`config.mk`:
```
export PLATFORM = ihp-sg13g2
export DESIGN_NAME = vga_capture
export DESIGN_NICKNAME = d
export VERILOG_FILES = /design/src/rtl/vga_capture.sv
export SDC_FILE = /design/constraint.sdc
export NUM_CORES = 1
export LEC_CHECK = 0
export BUFFER_PORTS_ARGS = -buffer_cell sg13g2_buf_4
export CAP_MARGIN = 20
export CORE_AREA = 20 20 149 152
export DETAILED_ROUTE_END_ITERATION = 8
export DIE_AREA = 0 0 169 172
export GPL_ROUTABILITY_DRIVEN = 0
export PLACE_DENSITY = 0.73
export SYNTH_ARGS = -nofsm -noshare
export SYNTH_HDL_FRONTEND = slang
export SYNTH_SLANG_ARGS = --single-unit
```
`constraint.sdc`:
```
create_clock -name pclk -period 1.7 [get_ports pclk]
set_clock_uncertainty 0.2 [all_clocks]
set_input_delay 0.085 -clock pclk [delete_from_list [all_inputs] [get_ports pclk]]
set_output_delay 0.085 -clock pclk [all_outputs]
set_load 0.05 [all_outputs]
```
`src/rtl/vga_capture.sv`:
```
`timescale 1ns/1ps
`default_nettype none
// vga_capture: locks onto VGA hsync/vsync timing and emits captured active pixels
// with x/y coordinates, a frame-start pulse and a saturating timing-error count.
module vga_capture #(
  parameter int H_SYNC   = 96,
  parameter int H_BP     = 48,
  parameter int H_ACTIVE = 640,
  parameter int H_TOTAL  = 800,
  parameter int V_SYNC   = 2,
  parameter int V_BP     = 33,
  parameter int V_ACTIVE = 480,
  parameter int V_TOTAL  = 525
) (
  input  logic        pclk,
  input  logic        rst_n,
  input  logic        hsync,
  input  logic        vsync,
  input  logic [3:0]  vga_r,
  input  logic [3:0]  vga_g,
  input  logic [3:0]  vga_b,
  output logic        pix_valid,
  output logic [9:0]  pix_x,
  output logic [9:0]  pix_y,
  output logic [11:0] pix_data,
  output logic        frame_start,
  output logic        locked,
  output logic [7:0]  err_cnt
);

  localparam logic [9:0] HT   = 10'(H_TOTAL);
  localparam logic [9:0] HT1  = 10'(H_TOTAL - 1);
  localparam logic [9:0] HSW  = 10'(H_SYNC);
  localparam logic [9:0] HA0  = 10'(H_SYNC + H_BP);
  localparam logic [9:0] HA1  = 10'(H_SYNC + H_BP + H_ACTIVE - 1);
  localparam logic [9:0] VT   = 10'(V_TOTAL);
  localparam logic [9:0] VT1  = 10'(V_TOTAL - 1);
  localparam logic [9:0] VA0  = 10'(V_SYNC + V_BP);
  localparam logic [9:0] VA1  = 10'(V_SYNC + V_BP + V_ACTIVE - 1);

  typedef enum logic [1:0] {
    SEARCH  = 2'd0,
    MEASURE = 2'd1,
    LOCKED  = 2'd2
  } state_t;

  state_t state, next_state;

  logic        s1_hs, s1_vs, s2_hs;
  logic [11:0] s1_rgb;
  logic [9:0]  h_cnt, h_prev, v_cnt;
  logic        vs_last;

  logic        fall_pending, hs_fall, hs_rise, boundary;
  logic        h_reach, v_reach, line_err, frame_err, err;
  logic        h_act, v_act, active;

  logic        dec_valid;
  logic [9:0]  dec_x, dec_y;
  logic [11:0] dec_rgb;

  always_ff @(posedge pclk or negedge rst_n) begin
    if (!rst_n) begin
      s1_hs  <= 1'b1;
      s1_vs  <= 1'b1;
      s1_rgb <= '0;
      s2_hs  <= 1'b1;
    end else begin
      s1_hs  <= hsync;
      s1_vs  <= vsync;
      s1_rgb <= {vga_r, vga_g, vga_b};
      s2_hs  <= s1_hs;
    end
  end

  // The fall is predicted from the raw input so h_cnt is 0 while s1 holds the first low sample.
  assign fall_pending = !hsync && s1_hs;
  assign hs_fall      = !s1_hs && s2_hs;
  assign hs_rise      = s1_hs && !s2_hs;
  assign boundary     = hs_fall && !s1_vs && vs_last;

  always_ff @(posedge pclk or negedge rst_n) begin
    if (!rst_n) begin
      h_cnt   <= '0;
      h_prev  <= '0;
      v_cnt   <= '0;
      vs_last <= 1'b1;
    end else begin
      h_prev <= h_cnt;
      if (fall_pending)
        h_cnt <= '0;
      else if (h_cnt != HT)
        h_cnt <= h_cnt + 10'd1;
      if (hs_fall) begin
        vs_last <= s1_vs;
        if (boundary)
          v_cnt <= '0;
        else if (v_cnt != VT)
          v_cnt <= v_cnt + 10'd1;
      end
    end
  end

  assign h_reach   = (h_cnt == HT) && (h_prev != HT);
  assign v_reach   = hs_fall && !boundary && (v_cnt == VT1);
  assign line_err  = (hs_fall && (h_prev != HT1)) || h_reach || (hs_rise && (h_cnt != HSW));
  assign frame_err = (boundary && (v_cnt != VT1)) || v_reach;
  assign err       = line_err || frame_err;

  always_ff @(posedge pclk or negedge rst_n) begin
    if (!rst_n)
      state <= SEARCH;
    else
      state <= next_state;
  end

  always_comb begin
    next_state = state;
    case (state)
      SEARCH:  if (boundary) next_state = MEASURE;
      MEASURE: begin
        if (err)
          next_state = SEARCH;
        else if (boundary)
          next_state = LOCKED;
      end
      LOCKED:  if (err) next_state = SEARCH;
      default: next_state = SEARCH;
    endcase
  end

  always_ff @(posedge pclk or negedge rst_n) begin
    if (!rst_n) begin
      locked      <= 1'b0;
      frame_start <= 1'b0;
      err_cnt     <= '0;
    end else begin
      locked      <= (next_state == LOCKED);
      // An errored boundary never counts as a locked frame start.
      frame_start <= boundary && !err && ((state == MEASURE) || (state == LOCKED));
      if ((state == LOCKED) && err && (err_cnt != 8'hFF))
        err_cnt <= err_cnt + 8'd1;
    end
  end

  assign h_act  = (h_cnt >= HA0) && (h_cnt <= HA1);
  assign v_act  = (v_cnt >= VA0) && (v_cnt <= VA1);
  assign active = (state == LOCKED) && h_act && v_act;

  always_ff @(posedge pclk or negedge rst_n) begin
    if (!rst_n) begin
      dec_valid <= 1'b0;
      dec_x     <= '0;
      dec_y     <= '0;
      dec_rgb   <= '0;
      pix_valid <= 1'b0;
      pix_x     <= '0;
      pix_y     <= '0;
      pix_data  <= '0;
    end else begin
      dec_valid <= active;
      dec_x     <= active ? (h_cnt - HA0) : 10'd0;
      dec_y     <= active ? (v_cnt - VA0) : 10'd0;
      dec_rgb   <= active ? s1_rgb : 12'd0;
      pix_valid <= dec_valid;
      pix_x     <= dec_x;
      pix_y     <= dec_y;
      pix_data  <= dec_rgb;
    end
  end

endmodule
`default_nettype wire

```
; After elaboration in Yosys (flattened, before gate mapping)
; Cells that the tools add are included.
[word_totals]
register_bits = 124
input_bits = 16
output_inout_bits = 43
word_cells = 87
[op_classes]
add_sub_neg = 5
magnitude_cmp = 4
n_eq_ne = 12
muxes = 12
n_reduce_logical = 34
[op_table]
columns = cell, n
row1 = 2-to-1 mux 10 bit, 6
row2 = "!= test 10 bit, second input constant", 5
row3 = "adder 10 x 1 -> 10 bit, second input constant", 2
row4 = "== test 10 bit, second input constant", 2
row5 = "less-or-equal comparator 10 bit, second input constant", 2
row6 = logical AND 1 bit, 19
row7 = 2-to-1 mux 12 bit, 1
row8 = ">= comparator 10 x 6 -> 1 bit, second input constant", 1
row9 = ">= comparator 10 x 8 -> 1 bit, second input constant", 1
row10 = "!= test 10 x 7 -> 1 bit, second input constant", 1
row11 = "subtractor 10 x 6 -> 10 bit, second input constant", 1
row12 = "subtractor 10 x 8 -> 10 bit, second input constant", 1
row13 = "adder 8 x 1 -> 8 bit, second input constant", 1
row14 = 2-to-1 mux 2 bit, 4
row15 = "!= test 8 bit, second input constant", 1
row16 = zero test 1 bit, 6
row17 = case mux 2 bit (3 select lines), 1
row18 = logical OR 1 bit, 5
row19 = "== test 2 bit, second input constant", 2
row20 = nonzero test 2 bit, 2
row21 = "== test 2 x 1 -> 1 bit, second input constant", 1
row22 = zero test 2 bit, 1
row23 = AND reduction 2 bit, 1

; Longest topological paths before layout
; Gate-level depths: netlist of run 1.
[depth]
depth_word = 12
mapped_depth = 10
ltp_nobuf = 7

; Least setup slack after synthesis of run 1
; No wires, ideal clock.
[synth_path]
kind = reg2reg
start = register err_cnt[2]
end = register err_cnt[0]
setup_time_ps = 117
arrival_ps = 1228
required_time_ps = 1383
path_slack_ps = 155
stages_incl_launch_ff = 7
period_less_slack_ps = 1545
path_cell_list = dfrbpq_1 and4_1 nand3_1 o21ai_1 a21oi_1 or3_2 and2_1
[synth_via]
elab_chain_len = 2
[synth_rtl]
columns = item, line_no
row1 = "start, declared", 28  ; output logic [7:0] err_cnt
row2 = "start signal, assigned", 142  ; err_cnt <= err_cnt + 8'd1;
row3 = != test 8 bit, 141  ; if ((state == LOCKED) && err && (err_cnt != 8'hFF))
row4 = logical AND 1 bit, 141
; No other way between the ends.
; A chain may end at the register's enable or synchronous reset.

; Worst setup path in the final report of run 1
[layout_path]
start = register h_cnt[5]
end = register dec_x[5]
[layout_via]
elab_chain_len = 5
[layout_rtl]
columns = item, line_no
row1 = "start, declared", 51  ; logic [9:0] h_cnt, h_prev, v_cnt;
row2 = "start signal, assigned", 93  ; h_cnt <= h_cnt + 10'd1;
row3 = >= comparator 10 x 8 -> 1 bit or less-or-equal comparator 10 bit (tied branches), 146  ; assign h_act = (h_cnt >= HA0) && (h_cnt <= HA1);
row4 = logical AND 1 bit, 146
row5 = logical AND 1 bit (2 in a row), 148  ; assign active = (state == LOCKED) && h_act && v_act;
row6 = 2-to-1 mux 10 bit (*), 162  ; dec_x <= active ? (h_cnt - HA0) : 10'd0;
row7 = "end signal, assigned", 162
row8 = "end, declared", 59  ; logic [9:0] dec_x, dec_y;
; Every way passes the cells marked *; elsewhere a longest branch is shown, timed or not.

==> results of run 1 <==
==> worst min-delay path by stage <==
stage / endpoint
after detailed placement: s1_rgb[8]
after CTS: pix_data[3]
after global placement: s1_rgb[0]
final: pix_valid
after global routing: pix_x[6]
after floorplan: s1_rgb[0]
==> metrics by stage <==
step | util [%] | std cells | power, uW
4_1_cts | 65.7 | 541 | 6710
3_5_place_dp | 55.5 | 437 | 4460
3_3_place_gp | 55.5 | 437 | 4440
5_1_grt | 66.0 | 543 | 6940
6_report | 66.0 | 543 | 6720
2_1_floorplan | - | 345 | 4310
==> layout make-up <==
cell class	instances	share of cell area [%]
Inverter	10	0.615
Sequential cell	121	54.3
Clock buffer	49	7.85
Multi-Input combinational cell	202	18.7
Clock inverter	7	0.349
Tie cell	1	0.0665
Timing Repair Buffer	153	18.1
==> cell usage in the layout (no fill, tap or decap), drive strengths merged <==
master and n:
a22oi 2, nand2 18, tielo 1, nand4 6, nor2b 9, buf 153, or4 1, nor2 33
dfrbpq 121, xor2 7, nand3b 2, xnor2 16, dlygate4sd3 49, nor4 9, and4 2, and3 3
nor3 4, a21o 5, inv 17, and2 26, a21oi 8, o21ai 26, nand3 11, mux2 2
or2 3, or3 3, nand2b 6
==> where the power goes <==
| group | switching, uW | total, uW | internal (uW) |
|---|---|---|---|
| registers | 60.1 | 4070 | 4010 |
| logic | 224 | 408 | 184 |
| clock network | 837 | 2240 | 1410 |
| total | 1120 | 6720 | 5600 |
==> flip-flops by register name, indices dropped and copies added, names as in the netlist, 8 cells and up <==
name and cells:
dec_rgb 12, pix_data 12, s1_rgb 12, dec_x 10, h_cnt 10, h_prev 10
pix_x 10, v_cnt 10, dec_y 9, pix_y 9, err_cnt 8
==> cell families (layout without fill, tap and decap cells) <==
kind of cell              Yosys count  count (layout)  synth area share [%]
and+or+nand+nor                   136             136                  15.2
AOI/OAI and AO/OA                  41              41                  4.96
other                               1               1                0.0889
DFF                               121             121                  72.6
muxes                               2               2                 0.445
xor gates and xnor gates           23              23                  4.09
buffers and inverters              21             219                  2.65
==> timing repair <==
item                                    CTS  global route
gates resized for setup                   0             5
endpoints found under the setup margin    0            15
endpoints found under the hold margin    81             1
setup buffers                             0             1
hold buffers                             48             1
==> critical path: cells and delay by family (launching register included) <==
kind / cells / cell delay (ns)
simple gates: 3 / 0.58
compound gates: 3 / 0.35
flops: 1 / 0.21
buf+inv: 2 / 0.15
==> per-layer routing <==
metal / up-vias / track usage [%] / share of wire, %
Metal3: 91 / 9.01 / 38
Metal4: 0 / 0.0323 / 3.9
Metal5: - / 0 / 0
Metal1: 1644 / - / -
Metal2: 1443 / 19.2 / 58
==> results.sh, run 1 <==
export IMPL_number_of_warnings_reported_in_the_yosys_synthesis_log=1
export IMPL_route_final_wire_length_um=13900
export IMPL_postLayoutSetupSlackWorst_ns=0.103
export IMPL_postSynthNetCount=361
export IMPL_synth_seq_area_share_pct=72.6
export IMPL_max_clock_freq_ghz=0.626
export IMPL_n_antenna_cell=0
export IMPL_post_synth_instance_area_mm2=0.00816
export IMPL_timing_critical_path_fanout_max=8
export IMPL_core_rowCount=34
export IMPL_totalNegativeSetupSlack_ns=0
export IMPL_io_buffer_count=57
export IMPL_grt_first_pass_wirelength_um=21700
export IMPL_register_area_mm2=0.00593
export IMPL_route_detailed_vias_per_inst=5.85
export IMPL_initial_utilization_pct=49.4
export IMPL_crit_reg2reg_capture="dec_x[5]"
export IMPL_path_class="flop to flop"
export IMPL_grt_antenna_before_repair=0
export IMPL_core_footprint_mm2=0.0165
export IMPL_tightestPinTransition_ns=0.319
export IMPL_r2r_worst_path_cells=8
export IMPL_setup_viol_count_final=0
export IMPL_final_period_utilization_pct=94.0
export IMPL_preCtsSetupSlack_ns=0.0482
export IMPL_fillers=709
export IMPL_final_hpwl_from_detailed_placement_um=8810
export IMPL_synthesis_instances=345
export IMPL_dr_pass1_iters=4
export IMPL_whs_ns=-0.000629
export IMPL_antenna_violating_nets_post_route=0
export IMPL_worst_rel_slew_slack_pct=87.3
export IMPL_multiInputGateArea_mm2=0.00204
export IMPL_ioPinCount=59
export IMPL_drv_fanout=1
export IMPL_die_width_um=169
export IMPL_grt_max_degree=17
export IMPL_clk_insertion_delay_late_ns=0.42
export IMPL_vdd_drop_max_uv=5610
export IMPL_design_area_mm2=0.0109
export IMPL_first_iter_violations=159
export IMPL_synth_seq_cells=121
export IMPL_synthDominantCellAreaShare_pct=72.6
export IMPL_placed_cell_area_mm2=0.00918
export IMPL_h_tree_depth=5
export IMPL_grt_util_all_layers_pct=6.70
export IMPL_cts_path_max_buffers=3
export IMPL_synth_area_leaders="sg13g2_dfrbpq_1 73%, sg13g2_nor2_1 2.9%, sg13g2_and2_1 2.9%, sg13g2_o21ai_1 2.9%, sg13g2_xnor2_1 2.8%"
export IMPL_cts_inserted_buffers=49
export IMPL_clock_tree_root_cell="sg13g2_buf_4"
export IMPL_max_capacitance_violation_count=0
export IMPL_finalNetCount=554
export IMPL_vias=3178
export IMPL_die_area_mm2=0.0291
export IMPL_timing_critical_path_to_type="flop"
export IMPL_total_leakage_power_uw=0.448
export IMPL_maxSlewViolCount=0
export IMPL_grt_setup_unrepaired="no"
export IMPL_num_tap_cells=0
export IMPL_synth_cell_types=33
export IMPL_path_cells="nor4_1, o21ai_1, a21o_1, a21o_1, or2_2, inv_8, buf_2, and3_1"
export IMPL_power_density_mw_per_mm2=616
export IMPL_ys_top_cells_by_count="121 x sg13g2_dfrbpq_1, 33 x sg13g2_nor2_1, 26 x sg13g2_and2_1, 26 x sg13g2_o21ai_1, 18 x sg13g2_nand2_1"
export IMPL_synthMostInstantiatedCell="sg13g2_dfrbpq_1"
export IMPL_violations="negative hold slack, max-fanout violations"
export IMPL_cts_tree="built"
export IMPL_drc_errors=0
export IMPL_critical_path_max_stage_delay_ns=0.24
export IMPL_cpMostUsedCell="sg13g2_a21o_1"
export IMPL_hold_violations=2
export IMPL_grt_pass1_vias=3197
export IMPL_clkTransAtPathRegs_ns=0.04
export IMPL_post_synth_cell_area_avg_um2=23.7
export IMPL_die_height_um=172
export IMPL_rr_startpoint="h_cnt[5]"
export IMPL_layout_drive_gt1_share_pct=21.7
export IMPL_routed_wire_length_per_instance_um=25.6
export IMPL_cp_arrival_ns=1.70
export IMPL_clock_sinks=121
export IMPL_origin_of_the_worst_min_delay_path="dec_valid"
export IMPL_final_min_clock_period_ns=1.60
export IMPL_layout_area_overhead_vs_synth_pct=33.7
export IMPL_synth_ff_type="sg13g2_dfrbpq_1"
export IMPL_netlist_top_cell_by_area="sg13g2_dfrbpq_1"
export IMPL_timing_reg2reg_setup_slack_ns=0.10
export IMPL_hold_depth=0
export IMPL_outcome="finished with violations"
export IMPL_end_of_the_critical_path="dec_x[5]"
export IMPL_globalRouteOverflowTotal=0
export IMPL_metal2_wl_um=8070
export IMPL_crit_start="h_cnt[5]"
export IMPL_routed_wl_metal3_um=5310
export IMPL_timing_critical_path_from_type="flop"
export IMPL_routed_metal4_length_um=544
export IMPL_min_path_type="flop to flop"
export IMPL_crit_path_top_delay_cell="sg13g2_nor4_1"
export IMPL_worstPathRequired_ns=1.80
(Power assumes the default switching activity.)
==> run 2, diff against run 1 <==
- SETUP_SLACK_MARGIN: default -> 0.5
==> results.sh, run 2 (synthesized netlist as in run 1, its figures left out) <==
export IMPL_final_cell_mix="103 x sg13g2_dfrbpq_1, 92 x sg13g2_buf_4, 70 x sg13g2_buf_1"
export IMPL_initial_utilization_pct=49.4
export IMPL_max_capacitance_violation_count=0
export IMPL_num_tap_cells=0
export IMPL_h_tree_depth=5
export IMPL_layout_top_registers="dec_rgb x12, pix_data x12, s1_rgb x12"
export IMPL_routed_wire_length_per_instance_um=29.9
export IMPL_layout_area_overhead_vs_synth_pct=44.1
export IMPL_vdd_drop_max_uv=8240
export IMPL_grt_antenna_before_repair=0
export IMPL_die_area_mm2=0.0291
export IMPL_placed_cell_area_mm2=0.00921
export IMPL_rr_startpoint="v_cnt[6]"
export IMPL_design_area_mm2=0.0118
export IMPL_min_path_type="flop to flop"
export IMPL_globalRouteOverflowTotal=0
export IMPL_power_density_mw_per_mm2=591
export IMPL_violations="negative hold slack, max-fanout violations"
export IMPL_clkTransAtPathRegs_ns=0.05
export IMPL_ioPinCount=59
export IMPL_vias=3633
export IMPL_hold_violations=2
export IMPL_core_footprint_mm2=0.0165
export IMPL_first_iter_violations=346
export IMPL_whs_ns=-0.00393
export IMPL_postLayoutCoreUtil_pct=71.2
export IMPL_timing_critical_path_to_type="flop"
export IMPL_max_clock_freq_ghz=0.596
export IMPL_postLayoutSetupSlackWorst_ns=0.0211
export IMPL_n_antenna_cell=0
export IMPL_preCtsSetupSlack_ns=0.00674
export IMPL_maxSlewViolCount=0
export IMPL_drc_errors=0
export IMPL_die_height_um=172
export IMPL_layout_drive_gt1_share_pct=31.9
export IMPL_grt_pass1_vias=3632
export IMPL_worst_rel_slew_slack_pct=88.8
export IMPL_outcome="finished with violations"
export IMPL_cp_arrival_ns=1.78
export IMPL_die_width_um=169
export IMPL_clock_tree_root_cell="sg13g2_buf_4"
export IMPL_final_common_cell="sg13g2_dfrbpq_1"
export IMPL_path_class="flop to flop"
export IMPL_tightestPinTransition_ns=0.281
export IMPL_grt_setup_unrepaired="yes"
export IMPL_finalNetCount=603
export IMPL_cts_path_max_buffers=3
export IMPL_io_buffer_count=57
export IMPL_origin_of_the_worst_min_delay_path="dec_rgb[10]"
export IMPL_clock_sinks=121
export IMPL_crit_start="v_cnt[6]"
export IMPL_core_rowCount=34
export IMPL_total_leakage_power_uw=0.418
export IMPL_setup_viol_count_final=0
export IMPL_route_detailed_vias_per_inst=6.10
export IMPL_cts_tree="built"
export IMPL_timing_critical_path_fanout_max=5
export IMPL_worstPathRequired_ns=1.80
export IMPL_antenna_violating_nets_post_route=0
export IMPL_cts_inserted_buffers=49
export IMPL_totalNegativeSetupSlack_ns=0
export IMPL_clk_insertion_delay_late_ns=0.42
export IMPL_timing_critical_path_from_type="flop"
export IMPL_grt_first_pass_wirelength_um=26600
export IMPL_grt_util_all_layers_pct=8.33
export IMPL_final_period_utilization_pct=98.8
export IMPL_final_hpwl_from_detailed_placement_um=8550
export IMPL_route_final_wire_length_um=17800
export IMPL_grt_max_degree=17
export IMPL_drv_fanout=1
export IMPL_dr_pass1_iters=4
export IMPL_final_min_clock_period_ns=1.68
[run 2: cell types whose count changed in the layout (fill, tap and decap cells not counted), sizes merged]
cell and delta:
dlygate4sd3 +3, buf +50
[run 2: metrics by stage]
| step | power (uW) | cells |
|---|---|---|
| 3_3_place_gp | 4440 | 427 |
| 2_1_floorplan | 4330 | 345 |
| 4_1_cts | 6830 | 579 |
| 6_report | 6960 | 596 |
| 3_5_place_dp | 4450 | 427 |
| 5_1_grt | 7170 | 596 |
[run 2: final timing paths]
path                           endpoint  slack, ns  cells past startpoint
max                            dec_x[4]       0.02                      8
min                        pix_data[10]     -0.004                      0
max reg2reg                    dec_x[4]       0.02                      8
min reg2reg                pix_data[10]     -0.004                      0
max in group asynchronous     s1_rgb[0]       0.69                      4
min in group asynchronous     pix_valid       0.04                      2
[run 2: final cells by class]
class,instances,area (um2)
flip-flops and latches,121,5960
fillers,644,4770
repair buffers,202,2650
multi-input cells,202,2160
clock buffers,53,885
inverters,10,67.1
clock inverters,7,38.1
tie cells,1,7.26
[run 2: routing by layer]
| layer | wire length (um) | up-vias | global-route usage (%) |
|---|---|---|---|
| Metal2 | 10700 | 1695 | 25.0 |
| Metal4 | 1510 | 0 | 1.29 |
| Metal3 | 5650 | 191 | 9.36 |
| Metal5 | 0 | - | 0 |
| Metal1 | - | 1747 | - |
[run 2: repair_timing]
item / in CTS / in global routing
setup buffers: 40 / 17
hold buffers: 52 / 0
gates resized for setup: 41 / 23
cloned: 0 / 0
setup endpoints to repair: 56 / 57
pin swaps: 23 / 23
hold endpoints to repair: 69 / 0
[run 2: report_power, final]
part | total [uW] | internal, uW | switching, uW
Sequential | 4100 | 4020 | 80.8
Clock | 2350 | 1430 | 916
Combinational | 507 | 245 | 262
[run 2: worst max-delay path: stages, from the launching register on]
cell,delay [ns]
sg13g2_dfrbpq_2,0.21
sg13g2_nor4_2,0.19
sg13g2_nand4_1,0.23
sg13g2_a21o_1,0.18
sg13g2_a21o_1,0.12
sg13g2_or2_2,0.19
sg13g2_buf_2,0.11
sg13g2_buf_8,0.08
sg13g2_nor2_2,0.07
==> run 3, diff against run 2 <==
- PLACE_DENSITY: 0.73 -> 0.76
- clock period: 1.7 -> 1.5 ns (I/O delays scaled with it)
==> results.sh, run 3 (synthesized netlist as in run 1, its figures left out) <==
export IMPL_final_common_cell="sg13g2_dfrbpq_1"
export IMPL_io_buffer_count=57
export IMPL_core_rowCount=34
export IMPL_layout_drive_gt1_share_pct=36.7
export IMPL_maxSlewViolCount=0
export IMPL_violations="negative hold slack, max-fanout violations, negative setup slack"
export IMPL_clkTransAtPathRegs_ns=0.05
export IMPL_dr_pass1_iters=4
export IMPL_path_class="flop to flop"
export IMPL_vias=3581
export IMPL_globalRouteOverflowTotal=0
export IMPL_final_min_clock_period_ns=1.71
export IMPL_r2r_worst_path_cells=8
export IMPL_layout_top_registers="dec_rgb x12, pix_data x12, s1_rgb x12"
export IMPL_timing_critical_path_fanout_max=4
export IMPL_max_clock_freq_ghz=0.586
export IMPL_grt_max_degree=17
export IMPL_origin_of_the_worst_min_delay_path="dec_y[0]"
export IMPL_first_iter_violations=273
export IMPL_die_area_mm2=0.0291
export IMPL_final_period_utilization_pct=114
export IMPL_multiInputGateArea_mm2=0.00219
export IMPL_finalNetCount=603
export IMPL_cp_top_family="simple AND/OR/NAND/NOR gates"
export IMPL_grt_pass1_vias=3438
export IMPL_final_hpwl_from_detailed_placement_um=8550
export IMPL_h_tree_depth=5
export IMPL_critical_path_max_stage_delay_ns=0.23
export IMPL_vdd_drop_max_uv=12500
export IMPL_grt_util_all_layers_pct=7.68
export IMPL_drc_errors=0
export IMPL_num_tap_cells=0
export IMPL_postLayoutSetupSlackWorst_ns=-0.206
export IMPL_cp_arrival_ns=1.80
export IMPL_grt_first_pass_wirelength_um=24900
export IMPL_antenna_violating_nets_post_route=0
export IMPL_grt_setup_unrepaired="yes"
export IMPL_cts_inserted_buffers=49
export IMPL_register_area_mm2=0.00600
export IMPL_crit_reg2reg_capture="dec_y[8]"
export IMPL_cts_tree="built"
export IMPL_die_width_um=169
export IMPL_cp_num_buf_inv=2
export IMPL_final_cell_mix="79 x sg13g2_dfrbpq_1, 75 x sg13g2_buf_8, 67 x sg13g2_buf_1"
export IMPL_numPlacedInstances=455
export IMPL_hold_violations=3
export IMPL_worstPathRequired_ns=1.59
export IMPL_grt_antenna_before_repair=0
export IMPL_initial_utilization_pct=49.4
export IMPL_die_height_um=172
export IMPL_route_detailed_vias_per_inst=6.01
export IMPL_worst_rel_slew_slack_pct=86.8
export IMPL_n_antenna_cell=0
export IMPL_clock_tree_root_cell="sg13g2_buf_4"
export IMPL_layout_area_overhead_vs_synth_pct=51.1
export IMPL_finalNonFillerCells=596
export IMPL_outcome="finished with violations"
export IMPL_setup_viol_count_final=43
export IMPL_design_area_mm2=0.0123
export IMPL_clk_insertion_delay_late_ns=0.43
export IMPL_routed_wire_length_per_instance_um=30.0
export IMPL_preCtsSetupSlack_ns=-0.0246
export IMPL_ioPinCount=59
export IMPL_fillers=563
export IMPL_rr_startpoint="v_cnt[5]"
export IMPL_route_final_wire_length_um=17900
export IMPL_power_density_mw_per_mm2=652
export IMPL_total_leakage_power_uw=0.411
export IMPL_postLayoutCoreUtil_pct=74.6
export IMPL_crit_path_top_delay_cell="sg13g2_nand4_1"
export IMPL_timing_critical_path_from_type="flop"
export IMPL_min_path_type="flop to flop"
export IMPL_max_capacitance_violation_count=0
export IMPL_cts_path_max_buffers=3
export IMPL_core_footprint_mm2=0.0165
export IMPL_timing_reg2reg_setup_slack_ns=-0.21
export IMPL_path_cells="nor4_2, nand4_1, a21o_1, a21o_1, or2_2, buf_8, buf_8, nor2_2"
export IMPL_placed_cell_area_mm2=0.00944
export IMPL_clock_sinks=121
export IMPL_hold_depth=0
export IMPL_drv_fanout=1
export IMPL_whs_ns=-0.00400
export IMPL_timing_critical_path_to_type="flop"
export IMPL_tightestPinTransition_ns=0.331
export IMPL_whs_endpoint="pix_y[0]"
## run 3: through the flow
step                      power, uW  TNS (ns)
after global routing           8270     -8.28
after CTS                      7810    -0.332
after global placement         5070         0
final                          8040     -5.85
after floorplan                4910         0
after detailed placement       5090    -0.179
## run 3: worst reg2reg max path, stage delays in order (launching register included)
cell and delay (ns):
sg13g2_dfrbpq_2 0.20, sg13g2_nor4_2 0.22, sg13g2_nand4_1 0.23, sg13g2_a21o_1 0.17
sg13g2_a21o_1 0.12, sg13g2_or2_2 0.19, sg13g2_buf_8 0.11, sg13g2_buf_8 0.07
sg13g2_nor2_2 0.05
## run 3: worst max path at each step
stage                          start    endpoint  cells after the start
after global routing        v_cnt[5]    dec_y[7]                      8
after CTS                   v_cnt[6]    dec_y[0]                      8
after floorplan           err_cnt[2]  err_cnt[1]                      6
final                       v_cnt[5]    dec_y[8]                      8
after global placement      h_cnt[2]  err_cnt[1]                      6
after detailed placement    v_cnt[8]    dec_y[2]                      8
## run 3: per-layer routing
layer   vias to the layer above  GRT usage, %  routed length [um]
Metal5                        -             0                   0
Metal4                        0         0.161                1060
Metal3                      134          9.07                5860
Metal2                     1693          23.5               11000
Metal1                     1754             -                   -
## run 3: area by class of cell
cell class	instances	area share [%]
Multi-Input combinational cell	202	17.7
Clock inverter	7	0.309
Sequential cell	121	48.7
Clock buffer	53	7.18
Tie cell	1	0.0588
Inverter	10	0.544
Timing Repair Buffer	202	25.5
## run 3: power breakdown
group	switching (uW)	internal, uW
Clock	1050	1630
Sequential	94.6	4560
Combinational	331	382
## run 3: what timing repair did
item	in CTS	in global routing
setup buffers	24	5
hold endpoints to repair	94	1
resized for setup	101	35
hold buffers	51	1
pin swaps	25	17
setup endpoints to repair	102	103
